File: src/rtl/adc_conv_arbiter_if.sv
// Bundles the requester handshake and the ADC mux/converter signals seen by adc_conv_arbiter.
// master is the environment (requesters plus converter); slave is the arbiter.
interface adc_conv_arbiter_if #(
    parameter int unsigned FP_WIDTH = 32
);
    logic                req0;
    logic                req1;
    logic                sel0;
    logic                sel1;
    logic                ack0;
    logic                ack1;
    logic [FP_WIDTH-1:0] result;
    logic                res_err;
    logic                adc_sel;
    logic                adc_en;
    logic                conv_rst;
    logic                adc_done;
    logic [FP_WIDTH-1:0] adc_cal_in;

    modport master (
        output req0, req1, sel0, sel1, adc_done, adc_cal_in,
        input  ack0, ack1, result, res_err, adc_sel, adc_en, conv_rst
    );

    modport slave (
        input  req0, req1, sel0, sel1, adc_done, adc_cal_in,
        output ack0, ack1, result, res_err, adc_sel, adc_en, conv_rst
    );
endinterface

File: src/rtl/adc_conv_arbiter.sv
// Round-robin arbiter sharing one ADC mux/converter path between two requesters,
// with channel settle delay, EN/DONE sequencing and a timeout flush.
module adc_conv_arbiter #(
    parameter int unsigned FP_WIDTH       = 32,
    parameter int unsigned SETTLE_CYCLES  = 4,
    parameter int unsigned TIMEOUT_CYCLES = 1024
) (
    input  logic              adc_clk,
    input  logic              reg_rst,
    input  logic              sys_en,
    adc_conv_arbiter_if.slave bus,
    output logic              busy,
    output logic              grant,
    output logic [7:0]        err_cnt
);
    localparam int unsigned    ToW    = $clog2(TIMEOUT_CYCLES + 1);
    localparam int unsigned    StW    = $clog2(SETTLE_CYCLES + 1);
    localparam logic [ToW-1:0] ToLast = ToW'(TIMEOUT_CYCLES - 1);
    localparam logic [StW-1:0] StInit = StW'(SETTLE_CYCLES);

    typedef enum logic [1:0] {StIdle, StSettle, StConv, StFlush} state_e;

    state_e              state_q, state_d;
    logic [ToW-1:0]      to_cnt_q, to_cnt_d;
    logic [StW-1:0]      st_cnt_q, st_cnt_d;
    logic                last_q, last_d;
    logic                grant_q, grant_d;
    logic                sel_q, sel_d;
    logic                en_q, en_d;
    logic                crst_q, crst_d;
    logic                ack0_q, ack0_d;
    logic                ack1_q, ack1_d;
    logic                res_err_q, res_err_d;
    logic                busy_q, busy_d;
    logic [FP_WIDTH-1:0] result_q, result_d;
    logic [7:0]          err_cnt_q, err_cnt_d;
    logic                win;
    logic                win_sel;

    always_comb begin
        // On a tie the requester not served last wins
        win     = (bus.req0 & bus.req1) ? ~last_q : bus.req1;
        win_sel = win ? bus.sel1 : bus.sel0;

        state_d   = state_q;
        to_cnt_d  = to_cnt_q;
        st_cnt_d  = st_cnt_q;
        last_d    = last_q;
        grant_d   = grant_q;
        sel_d     = sel_q;
        en_d      = 1'b0;
        crst_d    = 1'b0;
        ack0_d    = 1'b0;
        ack1_d    = 1'b0;
        res_err_d = res_err_q;
        result_d  = result_q;
        err_cnt_d = err_cnt_q;

        unique case (state_q)
            StIdle: begin
                if (sys_en && (bus.req0 || bus.req1)) begin
                    grant_d = win;
                    sel_d   = win_sel;
                    if (win_sel != sel_q) begin
                        state_d  = StSettle;
                        st_cnt_d = StInit;
                    end else begin
                        state_d  = StConv;
                        en_d     = 1'b1;
                        to_cnt_d = '0;
                    end
                end
            end
            StSettle: begin
                if (st_cnt_q == StW'(1)) begin
                    state_d  = StConv;
                    en_d     = 1'b1;
                    to_cnt_d = '0;
                end else begin
                    st_cnt_d = st_cnt_q - 1'b1;
                end
            end
            StConv: begin
                // DONE is checked first so it wins over an expiring timeout
                if (bus.adc_done) begin
                    result_d  = bus.adc_cal_in;
                    res_err_d = 1'b0;
                    ack0_d    = ~grant_q;
                    ack1_d    = grant_q;
                    last_d    = grant_q;
                    state_d   = StIdle;
                end else if (to_cnt_q == ToLast) begin
                    state_d   = StFlush;
                    crst_d    = 1'b1;
                    result_d  = '0;
                    res_err_d = 1'b1;
                    ack0_d    = ~grant_q;
                    ack1_d    = grant_q;
                    last_d    = grant_q;
                    if (err_cnt_q != 8'hFF) begin
                        err_cnt_d = err_cnt_q + 8'd1;
                    end
                end else begin
                    en_d     = 1'b1;
                    to_cnt_d = to_cnt_q + 1'b1;
                end
            end
            StFlush: begin
                state_d = StIdle;
            end
            default: begin
                state_d = StIdle;
            end
        endcase

        busy_d = (state_d != StIdle);
    end

    always_ff @(posedge adc_clk) begin
        if (reg_rst) begin
            state_q   <= StIdle;
            to_cnt_q  <= '0;
            st_cnt_q  <= '0;
            last_q    <= 1'b1;
            grant_q   <= 1'b0;
            sel_q     <= 1'b1;
            en_q      <= 1'b0;
            crst_q    <= 1'b0;
            ack0_q    <= 1'b0;
            ack1_q    <= 1'b0;
            res_err_q <= 1'b0;
            busy_q    <= 1'b0;
            result_q  <= '0;
            err_cnt_q <= '0;
        end else begin
            state_q   <= state_d;
            to_cnt_q  <= to_cnt_d;
            st_cnt_q  <= st_cnt_d;
            last_q    <= last_d;
            grant_q   <= grant_d;
            sel_q     <= sel_d;
            en_q      <= en_d;
            crst_q    <= crst_d;
            ack0_q    <= ack0_d;
            ack1_q    <= ack1_d;
            res_err_q <= res_err_d;
            busy_q    <= busy_d;
            result_q  <= result_d;
            err_cnt_q <= err_cnt_d;
        end
    end

    assign bus.ack0     = ack0_q;
    assign bus.ack1     = ack1_q;
    assign bus.result   = result_q;
    assign bus.res_err  = res_err_q;
    assign bus.adc_sel  = sel_q;
    assign bus.adc_en   = en_q;
    assign bus.conv_rst = crst_q;
    assign busy         = busy_q;
    assign grant        = grant_q;
    assign err_cnt      = err_cnt_q;
endmodule

File: src/flat_wrapper.sv
// flat-port wrapper written by rule: the top's interface ports become plain ports
module adc_conv_arbiter_flat 
#(
    parameter int unsigned FP_WIDTH       = 32,
    parameter int unsigned SETTLE_CYCLES  = 4,
    parameter int unsigned TIMEOUT_CYCLES = 1024
)
  (adc_clk, reg_rst, sys_en, busy, grant, err_cnt, bus_req0, bus_req1, bus_sel0, bus_sel1, bus_adc_done, bus_adc_cal_in, bus_ack0, bus_ack1, bus_result, bus_res_err, bus_adc_sel, bus_adc_en, bus_conv_rst);
  adc_conv_arbiter_if #(.FP_WIDTH(FP_WIDTH)) bus_i ();
  input  logic adc_clk;
  input  logic reg_rst;
  input  logic sys_en;
  output logic busy;
  output logic grant;
  output logic [7:0] err_cnt;
  input wire logic [$bits(bus_i.req0)-1:0] bus_req0;
  input wire logic [$bits(bus_i.req1)-1:0] bus_req1;
  input wire logic [$bits(bus_i.sel0)-1:0] bus_sel0;
  input wire logic [$bits(bus_i.sel1)-1:0] bus_sel1;
  input wire logic [$bits(bus_i.adc_done)-1:0] bus_adc_done;
  input wire logic [$bits(bus_i.adc_cal_in)-1:0] bus_adc_cal_in;
  output wire logic [$bits(bus_i.ack0)-1:0] bus_ack0;
  output wire logic [$bits(bus_i.ack1)-1:0] bus_ack1;
  output wire logic [$bits(bus_i.result)-1:0] bus_result;
  output wire logic [$bits(bus_i.res_err)-1:0] bus_res_err;
  output wire logic [$bits(bus_i.adc_sel)-1:0] bus_adc_sel;
  output wire logic [$bits(bus_i.adc_en)-1:0] bus_adc_en;
  output wire logic [$bits(bus_i.conv_rst)-1:0] bus_conv_rst;
  assign bus_i.req0 = bus_req0;
  assign bus_i.req1 = bus_req1;
  assign bus_i.sel0 = bus_sel0;
  assign bus_i.sel1 = bus_sel1;
  assign bus_i.adc_done = bus_adc_done;
  assign bus_i.adc_cal_in = bus_adc_cal_in;
  assign bus_ack0 = bus_i.ack0;
  assign bus_ack1 = bus_i.ack1;
  assign bus_result = bus_i.result;
  assign bus_res_err = bus_i.res_err;
  assign bus_adc_sel = bus_i.adc_sel;
  assign bus_adc_en = bus_i.adc_en;
  assign bus_conv_rst = bus_i.conv_rst;
  adc_conv_arbiter #(.FP_WIDTH(FP_WIDTH), .SETTLE_CYCLES(SETTLE_CYCLES), .TIMEOUT_CYCLES(TIMEOUT_CYCLES)) u_core (.adc_clk(adc_clk), .reg_rst(reg_rst), .sys_en(sys_en), .bus(bus_i), .busy(busy), .grant(grant), .err_cnt(err_cnt));
endmodule
File: config.mk
export PLATFORM = asap7
export DESIGN_NAME = adc_conv_arbiter_flat
export DESIGN_NICKNAME = d
export VERILOG_FILES = /design/src/rtl/adc_conv_arbiter_if.sv /design/src/rtl/adc_conv_arbiter.sv /design/src/flat_wrapper.sv
export SDC_FILE = /design/constraint.sdc
export NUM_CORES = 1
export LEC_CHECK = 0
export BUFFER_PORTS_ARGS = -buffer_cell BUFx4_ASAP7_75t_R
export CORE_MARGIN = 1
export CORE_UTILIZATION = 54
export CORNER = BC
export CTS_CLUSTER_DIAMETER = 40
export DETAILED_ROUTE_END_ITERATION = 10
export PLACE_DENSITY_LB_ADDON = 0.25
export SLEW_MARGIN = 0
export SYNTH_ARGS = -nofsm -noshare
export SYNTH_HDL_FRONTEND = slang
export SYNTH_SLANG_ARGS = --single-unit
File: constraint.sdc
# times in ps, capacitances in fF
create_clock -name adc_clk -period 299 [get_ports adc_clk]
set_input_delay 29.9 -clock adc_clk [delete_from_list [all_inputs] [get_ports adc_clk]]
set_output_delay 29.9 -clock adc_clk [all_outputs]
set_load 2 [all_outputs]
======== Yosys cells after proc, flatten, opt, wreduce, memory -nomap -nowiden ========
Index checks and enable logic that the tools add are counted.
operators by class
  add/sub/neg operators ................... 3
  equality and inequality tests ........... 14
  mux-type cells .......................... 35
  bitwise operators ....................... 5
  reduce and logical (&&, ||, !) cells .... 14
operators with widths
  kind                                                   number
  2-to-1 mux 32 bit                                      2
  2-to-1 mux 11 bit                                      5
  case mux 11 bit (3 select lines)                       1
  2-to-1 mux 1 bit                                       16
  adder 11 x 1 -> 11 bit, second input constant          1
  equality test 11 x 10 -> 1 bit, second input constant  1
  2-to-1 mux 2 bit                                       5
  2-to-1 mux 3 bit                                       3
  adder 8 x 1 -> 8 bit, second input constant            1
  inequality test 2 bit, second input constant           4
  inequality test 8 bit, second input constant           1
  case mux 2 bit (4 select lines)                        1
  AND reduction 4 bit                                    2
  inequality test 2 x 1 -> 1 bit, second input constant  3
  case mux 3 bit (2 select lines)                        1
  AND reduction 6 bit                                    1
  nonzero test 2 bit                                     3
  equality test 2 bit, second input constant             2
  NOT 1 bit                                              4
  AND reduction 2 bit                                    2
  equality test 3 x 1 -> 1 bit, second input constant    1
  case mux 1 bit (3 select lines)                        1
  nonzero test 3 bit                                     1
  OR reduction 3 bit                                     1
  other kinds (8)                                        8
storage, ports and cells
  flip-flop bits (word level) ............. 65
  input port bits ......................... 40
  output and inout bits ................... 48

======== Logic depth before layout (Yosys ltp) ========
Gate-level depths: netlist of the first run.
  word-level depth ........................ 8
  gate-level depth with buffers ........... 8
  mapped depth without buffers ............ 6

======== Worst setup path after synthesis of the first run ========
Ideal clock, no wire load.
  kind .................................... reg-to-reg
  start point ............................. register u_core.to_cnt_q[0]
  end point ............................... register u_core.err_cnt_q[3], in the netlist u_core.err_cnt[3]
  arrival ................................. 219.5 ps
  data required time ...................... 283.8 ps
  path slack .............................. 64.3 ps
  cell stages (with the launch flop) ...... 8
  buffers on the path ..................... 1
  period minus slack after synthesis ...... 234.7 ps
  cells stage by stage .................... DFFHQNx1 -> OR3x2 -> OR4x2 -> OR5x1 -> BUFx3 -> OR4x1 -> NAND2x1 -> AND3x2
on the way
  cells in the longest elaborated chain, start to end .. 2
ends and longest elaborated chain
  element                               RTL line                 source
  start, declared                       adc_conv_arbiter.sv:24   logic [ToW-1:0] to_cnt_q, to_cnt_d;
  start signal, assigned                adc_conv_arbiter.sv:137  to_cnt_q <= to_cnt_d;
  equality test 11 x 10 -> 1 bit        adc_conv_arbiter.sv:92   end else if (to_cnt_q == ToLast) begin
  AND reduction 4 bit (no source line)  n/a
  end signal, assigned                  adc_conv_arbiter.sv:149  err_cnt_q <= err_cnt_d;
  end, declared                         adc_conv_arbiter.sv:36   logic [7:0] err_cnt_q, err_cnt_d;
No other way between the ends.
A chain may end at the register's enable or synchronous reset.

======== Worst setup path after layout of the first run ========
  start point ............................. register u_core.state_q[1]
  end point ............................... register u_core.to_cnt_q[2]
on the way
  cells in the longest elaborated chain, start to end .. 3
  elaborated cells between the ends (all ways) .. 11
  those cells by class .................... eq/ne (7); mux (1); reduce/logical (3)
ends and longest elaborated chain
  element                                                               RTL line                 source
  start, declared                                                       adc_conv_arbiter.sv:23   state_e state_q, state_d;
  start signal, assigned                                                adc_conv_arbiter.sv:121  state_q <= StIdle;
  start signal, assigned                                                adc_conv_arbiter.sv:136  state_q <= state_d;
  equality test 2 bit, or another cell as far along                     adc_conv_arbiter.sv:59   unique case (state_q)
  inequality test 2 bit (no source line), or another cell as far along  n/a
  AND reduction 6 bit (no source line)                                  n/a
Several ways; a longest one is shown, not always the timed one.

==> results.cfg, run 1 <==
[outcome]
status = finished, final reports clean

[floorplan]
initial_utilization_pct = 56.0
fp.coreArea_um2 = 81.8
die_x_um = 11.2
die_h_um = 11.2
ios = 88
fp-row-count = 33
die_area_um2 = 126

[clock_tree]
cts_hold_buf = 0
clockBufferDepth = 2
post-cts-setup-buffers = 0
root_buffer = BUFx2
clk_latency_ps = 45
tritoncts = built
clock_sinks = 65
ctsResizeCount = 0
h-tree-depth = 3
path_clk_slew_ps = 26
cts-buffers-inserted = 9

[synth]
yosysWarnings = 1
synth_top_cell_by_area = DFFHQNx1
synth_area_leaders = DFFHQNx1 (41%), OA21x2 (8.9%), NAND2x1 (8.8%)
synth_top_area_share_pct = 41.3
synth_nets = 424
yosysUniqueCellTypes = 31
netlist_area_um2 = 45.8
avgSynthCellArea_um2 = 0.119
seq_area_frac_synth_pct = 41.3
ys_ff_latch = 65
syn_inst = 384

[global_route]
overflow = 0
grt_pass1_vias = 3347
grt_pass1_wl_um = 1440
grt_max_degree = 37
grtUsageTotal_pct = 8.83

[timing]
hold_viol = 0
rsz0062_at_grt = no
finalCriticalPeriod_ps = 252
fin_ws_ps = 46.7
worst_slew_pin_slew_ps = 109
final.setup.tns_ps = 0
finalCritPeriodShare_pct = 84.4
setup_viol = 0
slew_headroom_pct = 66.0
max_freq_ghz = 3.96
fin_skew_ps = 3.42
slew_viol_final = 0

[job]
max_cap_violations = 0

[setup_path]
required_ps = 336
path_class = flip-flop to flip-flop
worstSetupStartpointType = flip-flop
worstPathCellList = INVx1, OR5x1, OA21x2, AO21x1, NAND2x1, AO221x1
critPathMaxFanout = 12
max_stage_delay_ps = 50
crit_slowest_cell = DFFHQNx1
cp-end-kind = flip-flop
worstPathArrival_ps = 290

[power]
power.leakage_nw = 39.0
p_per_area_nw_per_um2 = 13300
peakVddDrop_v = 0.00525

[route]
drt_first_pass_iters = 2
drt_iter0_markers = 85
wire_per_inst_um = 1.64
drt_wl_total_um = 880
antenna_left = 0
vias = 3393
viasPerCell = 6.33
drc_errors = 0

[placed_design]
hpwl_um = 649
finalWeightedCongestion = 0.509
pre_cts_ws_ps = 48.8
portBuffers = 87
place_area_um2 = 55.5

[finish]
final_area_um2 = 57.8
drive_gt1_share_pct = 37.0
layout_common_cells = BUFx4 (87), INVx1 (71), DFFHQNx1 (65)
antenna_cells = 0
final_common_cell = BUFx4
nNetsFinal = 505
syn2layout_area_growth_pct = 26.0

[worst_hold_path]
min_path_type = input port to flip-flop
## per-layer routing
layer / vias up / wire [µm] / track usage, %
M1: 1399 / - / -
M2: 1722 / 314 / 18.8
M3: 213 / 418 / 17.7
M4: 59 / 99 / 2.71
M5: 0 / 48 / 3.95
M6: 0 / 0 / 0
M7: - / 0 / 0
## critical path, delay by kind of cell, from the launching register on
kind	cells	cell delay [ps]
and+or+nand+nor	2	70
buffers and inverters	1	33
AOI/OAI and AO/OA	3	87
DFF	1	50
## per-stage QoR
stage | hold slack [ps] | util, % | std cells | power (mW)
floorplan | 35.2 | - | 384 | 0.436
global placement | 36.7 | 67.8 | 520 | 0.471
detailed placement | 37.1 | 67.8 | 520 | 0.472
CTS | 12.0 | 70.6 | 536 | 0.771
global route | 10.9 | 70.6 | 536 | 0.785
finish | 13.1 | 70.6 | 536 | 0.768
## kinds of logic (layout without fill, tap and decap cells)
logic type | after synthesis | in the layout | share of synthesized area (%)
AND/OR/NAND/NOR | 142 | 142 | 28.0
AO/OA/AOI/OAI | 84 | 84 | 19.9
buffers and inverters | 91 | 177 | 9.99
XOR/XNOR | 2 | 2 | 0.732
flip-flops | 65 | 65 | 41.3
## Yosys cell counts
cell type and number:
AND3x2 1, OR4x1 6, AOI211x1 2, AO32x1 11
OAI21x1 4, NOR2x1 41, AND5x1 1, XNOR2x2 1
NAND2x1 46, AOI221x1 1, AO31x2 1, AOI21x1 3
AO221x1 1, AO21x1 15, OA211x2 6, AND3x1 13
AND2x2 5, AND4x1 1, BUFx2 19, OR5x1 3
BUFx3 1, NAND2x2 1, OR3x2 3, OR4x2 1
XNOR2x1 1, OR3x1 11, OR2x4 2, OA21x2 40
DFFHQNx1 65, INVx1 71, OR2x2 7
## flip-flops by register name, indices dropped and copies added (netlist names)
| register | cells |
|---|---|
| u_core.bus.result | 32 |
| u_core.to_cnt_q | 11 |
| u_core.err_cnt | 8 |
| u_core.st_cnt_q | 3 |
| u_core.state_q | 2 |
| u_core.bus.ack0 | 1 |
| u_core.bus.ack1 | 1 |
| u_core.bus.adc_en | 1 |
| u_core.bus.adc_sel | 1 |
| u_core.bus.conv_rst | 1 |
| u_core.bus.res_err | 1 |
| u_core.busy | 1 |
| u_core.grant | 1 |
| u_core.last_q | 1 |
## final cells by class
type / count / area, µm²
multi-input combinational: 228 / 22.3
inverter: 71 / 3.11
fill: 452 / 24.0
clock buffer: 15 / 2.19
clock inverter: 1 / 0.0729
tap: 66 / 1.92
sequential: 65 / 19.0
timing repair buffer: 90 / 9.20
## worst paths after layout
| check | startpoint | slack, ps | end | cells after the start |
|---|---|---|---|---|
| min | bus_adc_cal_in[29] | 13 | u_core.bus.result[29]$_SDFFE_PP0P_ | 4 |
| max reg2reg | u_core.state_q[1]$_SDFF_PP0_ | 47 | u_core.to_cnt_q[2]$_SDFFE_PP0P_ | 6 |
| max | u_core.state_q[1]$_SDFF_PP0_ | 47 | u_core.to_cnt_q[2]$_SDFFE_PP0P_ | 6 |
| min reg2reg | u_core.grant$_SDFFE_PP0P_ | 35 | u_core.bus.ack0$_SDFF_PP0_ | 1 |
## report_power, final
group,switching (mW),internal [mW]
clock network,0.122,0.187
registers,0.00778,0.341
logic,0.0537,0.0562
total,0.184,0.585
(Power assumes the default switching activity.)
==> inputs of run 2 (changes only) <==
- CORE_UTILIZATION: 54 -> 49
- clock period: 299 -> 220 ps (I/O delays scaled with it)
==> run 2 against run 1 <==
Effect of this change:
- worst hold slack worse by 8.9 ps
- final area rose by 3.4%
- non-clock buffer count up 27
- global-route usage down 0.54 points
- clock-buffer cell count fell by 2
- critical path depth is 1 higher
- register-to-register slack lost 46 ps
- wire length is 3.9% higher
- final cell count rose by 5.8%
- sequential share of layout area down 1.1 points
- utilization decreased by 4.9 points
- critical endpoint is now u_core.err_cnt[1]$_SDFFE_PP0P_
- highest routed layer unchanged
==> results.cfg, run 2 (same netlist as run 1, synthesis figures left out) <==
[timing]
finalCritPeriodShare_pct = 99.8
fin_skew_ps = 4.11
slew_viol_final = 0
whs_ps = 4.23
slew_headroom_pct = 76.8
rsz0062_at_grt = yes
finalCriticalPeriod_ps = 220
worst_slew_pin_slew_ps = 74.2
max_freq_ghz = 4.55
setup_viol = 0
hold_viol = 0

[floorplan]
ios = 88
die_area_um2 = 136
fp.coreArea_um2 = 90.8
initial_utilization_pct = 50.5
die_h_um = 11.7
fp-row-count = 35
die_x_um = 11.7

[placed_design]
portBuffers = 87
finalWeightedCongestion = 0.511
hpwl_um = 689
place_area_um2 = 57.9

[route]
antenna_left = 0
wire_per_inst_um = 1.61
vias = 3549
viasPerCell = 6.26
drc_errors = 0
drt_wl_total_um = 914
drt_iter0_markers = 92
drt_first_pass_iters = 3

[power]
power.leakage_nw = 42.1
peakVddDrop_v = 0.00461
finalPower_uw = 943
p_per_area_nw_per_um2 = 15800

[setup_path]
r2r_start = u_core.to_cnt_q[5]$_SDFFE_PP0P_
critPathMaxFanout = 5
crit_slowest_cell = DFFHQNx1
path_buf_inv = 1
cp-end-kind = flip-flop
required_ps = 258
crit_family = simple AND/OR/NAND/NOR gates
r2r-end = u_core.err_cnt[1]$_SDFFE_PP0P_
max_stage_delay_ps = 41
worstPathArrival_ps = 257
worstSetupStartpointType = flip-flop
rrSetupSlack_ps = 0.4
r2r_cells = 7
path_class = flip-flop to flip-flop
worstPathCellList = OR4x1, OR4x2, OR5x1, BUFx3, OR2x2, XNOR2x2, NOR2x1

[finish]
fin_util_pct = 65.7
final_area_um2 = 59.7
drive_gt1_share_pct = 40.4
syn2layout_area_growth_pct = 30.2
final_common_cell = BUFx4
layout_common_cells = BUFx4 (87), INVx1 (71), DFFHQNx1 (65)
largest_register_ffs = 32
nNetsFinal = 532
antenna_cells = 0

[global_route]
overflow = 0
grt_pass1_vias = 3434
grt_pass1_wl_um = 1490
grt_max_degree = 44
grtUsageTotal_pct = 8.29

[clock_tree]
clockBufferDepth = 2
clock_sinks = 65
clk_latency_ps = 46
path_clk_slew_ps = 26
tritoncts = built
h-tree-depth = 3
cts-buffers-inserted = 9
root_buffer = BUFx2

[outcome]
status = finished, final reports clean

[worst_hold_path]
hold-path-endpoint = u_core.bus.result[27]$_SDFFE_PP0P_
hp-start = bus_adc_cal_in[27]
whs_path_depth = 4
min_path_type = input port to flip-flop

[job]
max_cap_violations = 0
## run 2: layout make-up
cell class / instances / area, µm²
fill: 502 / 31.1
multi-input combinational: 228 / 22.3
sequential: 65 / 19.0
timing repair buffer: 117 / 11.7
inverter: 71 / 3.11
tap: 70 / 2.04
clock buffer: 13 / 1.31
clock inverter: 3 / 0.248
## run 2: what timing repair did
item	in CTS	in global routing
endpoints found under the hold margin	2	0
resized for setup	0	0
setup buffers	0	2
hold buffers	1	0
setup endpoints to repair	0	1
## run 2: worst reg2reg max path: cells and delay by family (launching register included)
kind	cells	stage delay, ps
simple gates	5	133
flops	1	41
xor+xnor	1	19
buf+inv	1	18
## run 2: stage by stage
stage                     setup WS (ps)  setup TNS, ps  cells
after floorplan                   -7.49          -10.3    384
after global placement             3.04              0    548
after detailed placement          -1.28          -1.28    548
after CTS                       0.00641              0    565
after global routing              -2.43          -6.32    567
final                             0.433              0    567
## run 2: layer usage
layer	up-vias	GRT usage (%)	routed length, µm
M4	59	2.28	72
M7	-	0	0
M2	1838	18.2	363
M3	199	16.4	429
M6	0	0	0
M5	0	3.52	48
M1	1453	-	-
## run 2: worst max path at each step
| stage | cells past startpoint | startpoint | slack (ps) | endpoint |
|---|---|---|---|---|
| global placement | 6 | u_core.to_cnt_q[6]$_SDFFE_PP0P_ | 3 | u_core.err_cnt[3]$_SDFFE_PP0P_ |
| finish | 7 | u_core.to_cnt_q[5]$_SDFFE_PP0P_ | 0.4 | u_core.err_cnt[1]$_SDFFE_PP0P_ |
| floorplan | 7 | u_core.to_cnt_q[0]$_SDFFE_PP0P_ | -7 | u_core.err_cnt[3]$_SDFFE_PP0P_ |
| CTS | 6 | u_core.to_cnt_q[6]$_SDFFE_PP0P_ | 0.006 | u_core.err_cnt[3]$_SDFFE_PP0P_ |
| detailed placement | 6 | u_core.to_cnt_q[6]$_SDFFE_PP0P_ | -1 | u_core.err_cnt[3]$_SDFFE_PP0P_ |
| global route | 7 | u_core.to_cnt_q[5]$_SDFFE_PP0P_ | -2 | u_core.err_cnt[1]$_SDFFE_PP0P_ |
## run 2: report_power, final
part	switching (mW)	internal (mW)	leakage, nW
clock	0.168	0.141	1.16
combinational	0.0783	0.0851	30.3
sequential	0.00747	0.463	10.6
total	0.254	0.689	42.1
==> inputs of run 3 (changes only) <==
- HOLD_SLACK_MARGIN: not set -> 10.0
- REMOVE_ABC_BUFFERS: not set -> 1
==> run 3 against run 2 <==
Effect of this change:
- clock skew down 0.46 ps
- utilization rose by 3.8 points
- sequential share of layout area fell by 1.8 points
- register-to-register slack is essentially flat
- sequential power about the same
==> results.cfg, run 3 (same netlist as run 1, synthesis figures left out) <==
[outcome]
status = finished, final reports clean

[setup_path]
path_class = flip-flop to flip-flop
critPathMaxFanout = 4
path_depth = 7
path_buf_inv = 1
r2r_cells = 7
crit_family = simple AND/OR/NAND/NOR gates
worstSetupStartpointType = flip-flop
rrSetupSlack_ps = 1
max_stage_delay_ps = 41
worstPathCellList = OR4x1, OR4x2, BUFx3, OR3x2, OR2x2, OR3x1, OA211x2
worstPathArrival_ps = 263
crit_slowest_cell = DFFHQNx1
required_ps = 264
cp-end-kind = flip-flop

[route]
dr.max_layer_used = M5
drt_first_pass_iters = 4
viasPerCell = 6.02
antenna_left = 0
drt_wl_total_um = 954
wire_per_inst_um = 1.57
drc_errors = 0
wl_m2_um = 378
wl_m3_um = 442
drt_iter0_markers = 93
dr_wl_m4_um = 86
vias = 3664

[worst_hold_path]
min_path_type = input port to flip-flop
whs_path_depth = 3

[timing]
max_freq_ghz = 4.57
setup_viol = 0
rsz0062_at_grt = yes
hold_viol = 0
finalCriticalPeriod_ps = 219
whs_ps = 15.3
fin_ws_ps = 1.13
fin_skew_ps = 3.65
slew_headroom_pct = 79.7
worst_slew_pin_slew_ps = 64.8
slew_viol_final = 0
finalCritPeriodShare_pct = 99.5

[global_route]
grt_pass1_vias = 3530
grt_pass1_wl_um = 1540
overflow = 0
grt_max_degree = 42
grtUsageTotal_pct = 8.57

[placed_design]
place_area_um2 = 58.4
hpwl_um = 673
portBuffers = 87
finalWeightedCongestion = 0.535
pre_cts_ws_ps = -5.73
placed_cells = 554

[finish]
nNetsFinal = 575
final_area_um2 = 63.2
final_cells = 609
fin_util_pct = 69.6
syn2layout_area_growth_pct = 37.8
final_common_cell = BUFx4
fillers = 488
drive_gt1_share_pct = 45.5
layout_common_cells = BUFx4 (87), INVx1 (71), DFFHQNx1 (65)
largest_register_ffs = 32
antenna_cells = 0

[power]
power.leakage_nw = 44.8
peakVddDrop_v = 0.00604
clkPwrFrac_pct = 34.1
p_sw_uw = 246
switching_share_pct = 24.8
p_int_uw = 746
p_per_area_nw_per_um2 = 15700
pwr-share-seq_pct = 47.4
power_frac_comb_pct = 18.5

[clock_tree]
cts-buffers-inserted = 9
clk_latency_ps = 45
root_buffer = BUFx2
path_clk_slew_ps = 24
clock_sinks = 65
tritoncts = built
h-tree-depth = 3
clockBufferDepth = 2

[floorplan]
die_area_um2 = 136
initial_utilization_pct = 50.5
fp.coreArea_um2 = 90.8
fp-row-count = 35
die_h_um = 11.7
ios = 88
die_x_um = 11.7

[job]
max_cap_violations = 0
-- run 3: cell count changes in the layout (fill, tap and decap cells not counted), sizes merged --
cell,delta
INV,-3
AO21,+1
BUF,+44
-- run 3: worst min-delay path, cell delays in order --
cell and delay [ps]:
BUFx4 17, OA21x2 13, OA211x2 21
-- run 3: routing by layer --
metal / vias to the layer above / track usage, %
M1: 1541 / -
M2: 1861 / 18.9
M3: 205 / 16.7
M4: 57 / 2.90
M5: 0 / 3.31
M6: 0 / 0
M7: - / 0
-- run 3: worst paths after layout --
kind	from	end
max	u_core.to_cnt_q[5]$_SDFFE_PP0P_	u_core.err_cnt[6]$_SDFFE_PP0P_
min	bus_req1	u_core.grant$_SDFFE_PP0P_
max reg2reg	u_core.to_cnt_q[5]$_SDFFE_PP0P_	u_core.err_cnt[6]$_SDFFE_PP0P_
min reg2reg	u_core.grant$_SDFFE_PP0P_	u_core.bus.ack0$_SDFF_PP0_
-- run 3: area by class of cell --
| type | count | area, µm² | share of cell area [%] |
|---|---|---|---|
| inverters | 71 | 3.11 | 4.92 |
| clock buffers | 15 | 1.75 | 2.77 |
| multi-input cells | 229 | 22.4 | 35.5 |
| flip-flops and latches | 65 | 19.0 | 30.0 |
| well taps | 70 | 2.04 | 3.23 |
| repair buffers | 159 | 14.9 | 23.6 |
-- run 3: what timing repair did --
| item | CTS | global route |
|---|---|---|
| setup endpoints to repair | 5 | 8 |
| setup buffers | 0 | 2 |
| pin swaps | 2 | 9 |
| hold endpoints to repair | 33 | 0 |
| gates cloned | 0 | 3 |
| hold buffers | 35 | 0 |
| resized for setup | 3 | 1 |
-- run 3: metrics by stage --
stage | power (mW) | setup TNS [ps]
finish | 0.992 | 0
global route | 1.02 | -51.1
CTS | 0.996 | 0
detailed placement | 0.655 | -21.2
global placement | 0.654 | -8.45
floorplan | 0.581 | -776
-- run 3: power groups by stage --
stage | clock [mW] | sequential (mW) | combinational, mW
floorplan | 0 | 0.491 | 0.0895
detailed placement | 0 | 0.489 | 0.167
CTS | 0.344 | 0.470 | 0.181
global route | 0.356 | 0.471 | 0.191
finish | 0.338 | 0.470 | 0.183
global placement | 0 | 0.489 | 0.165
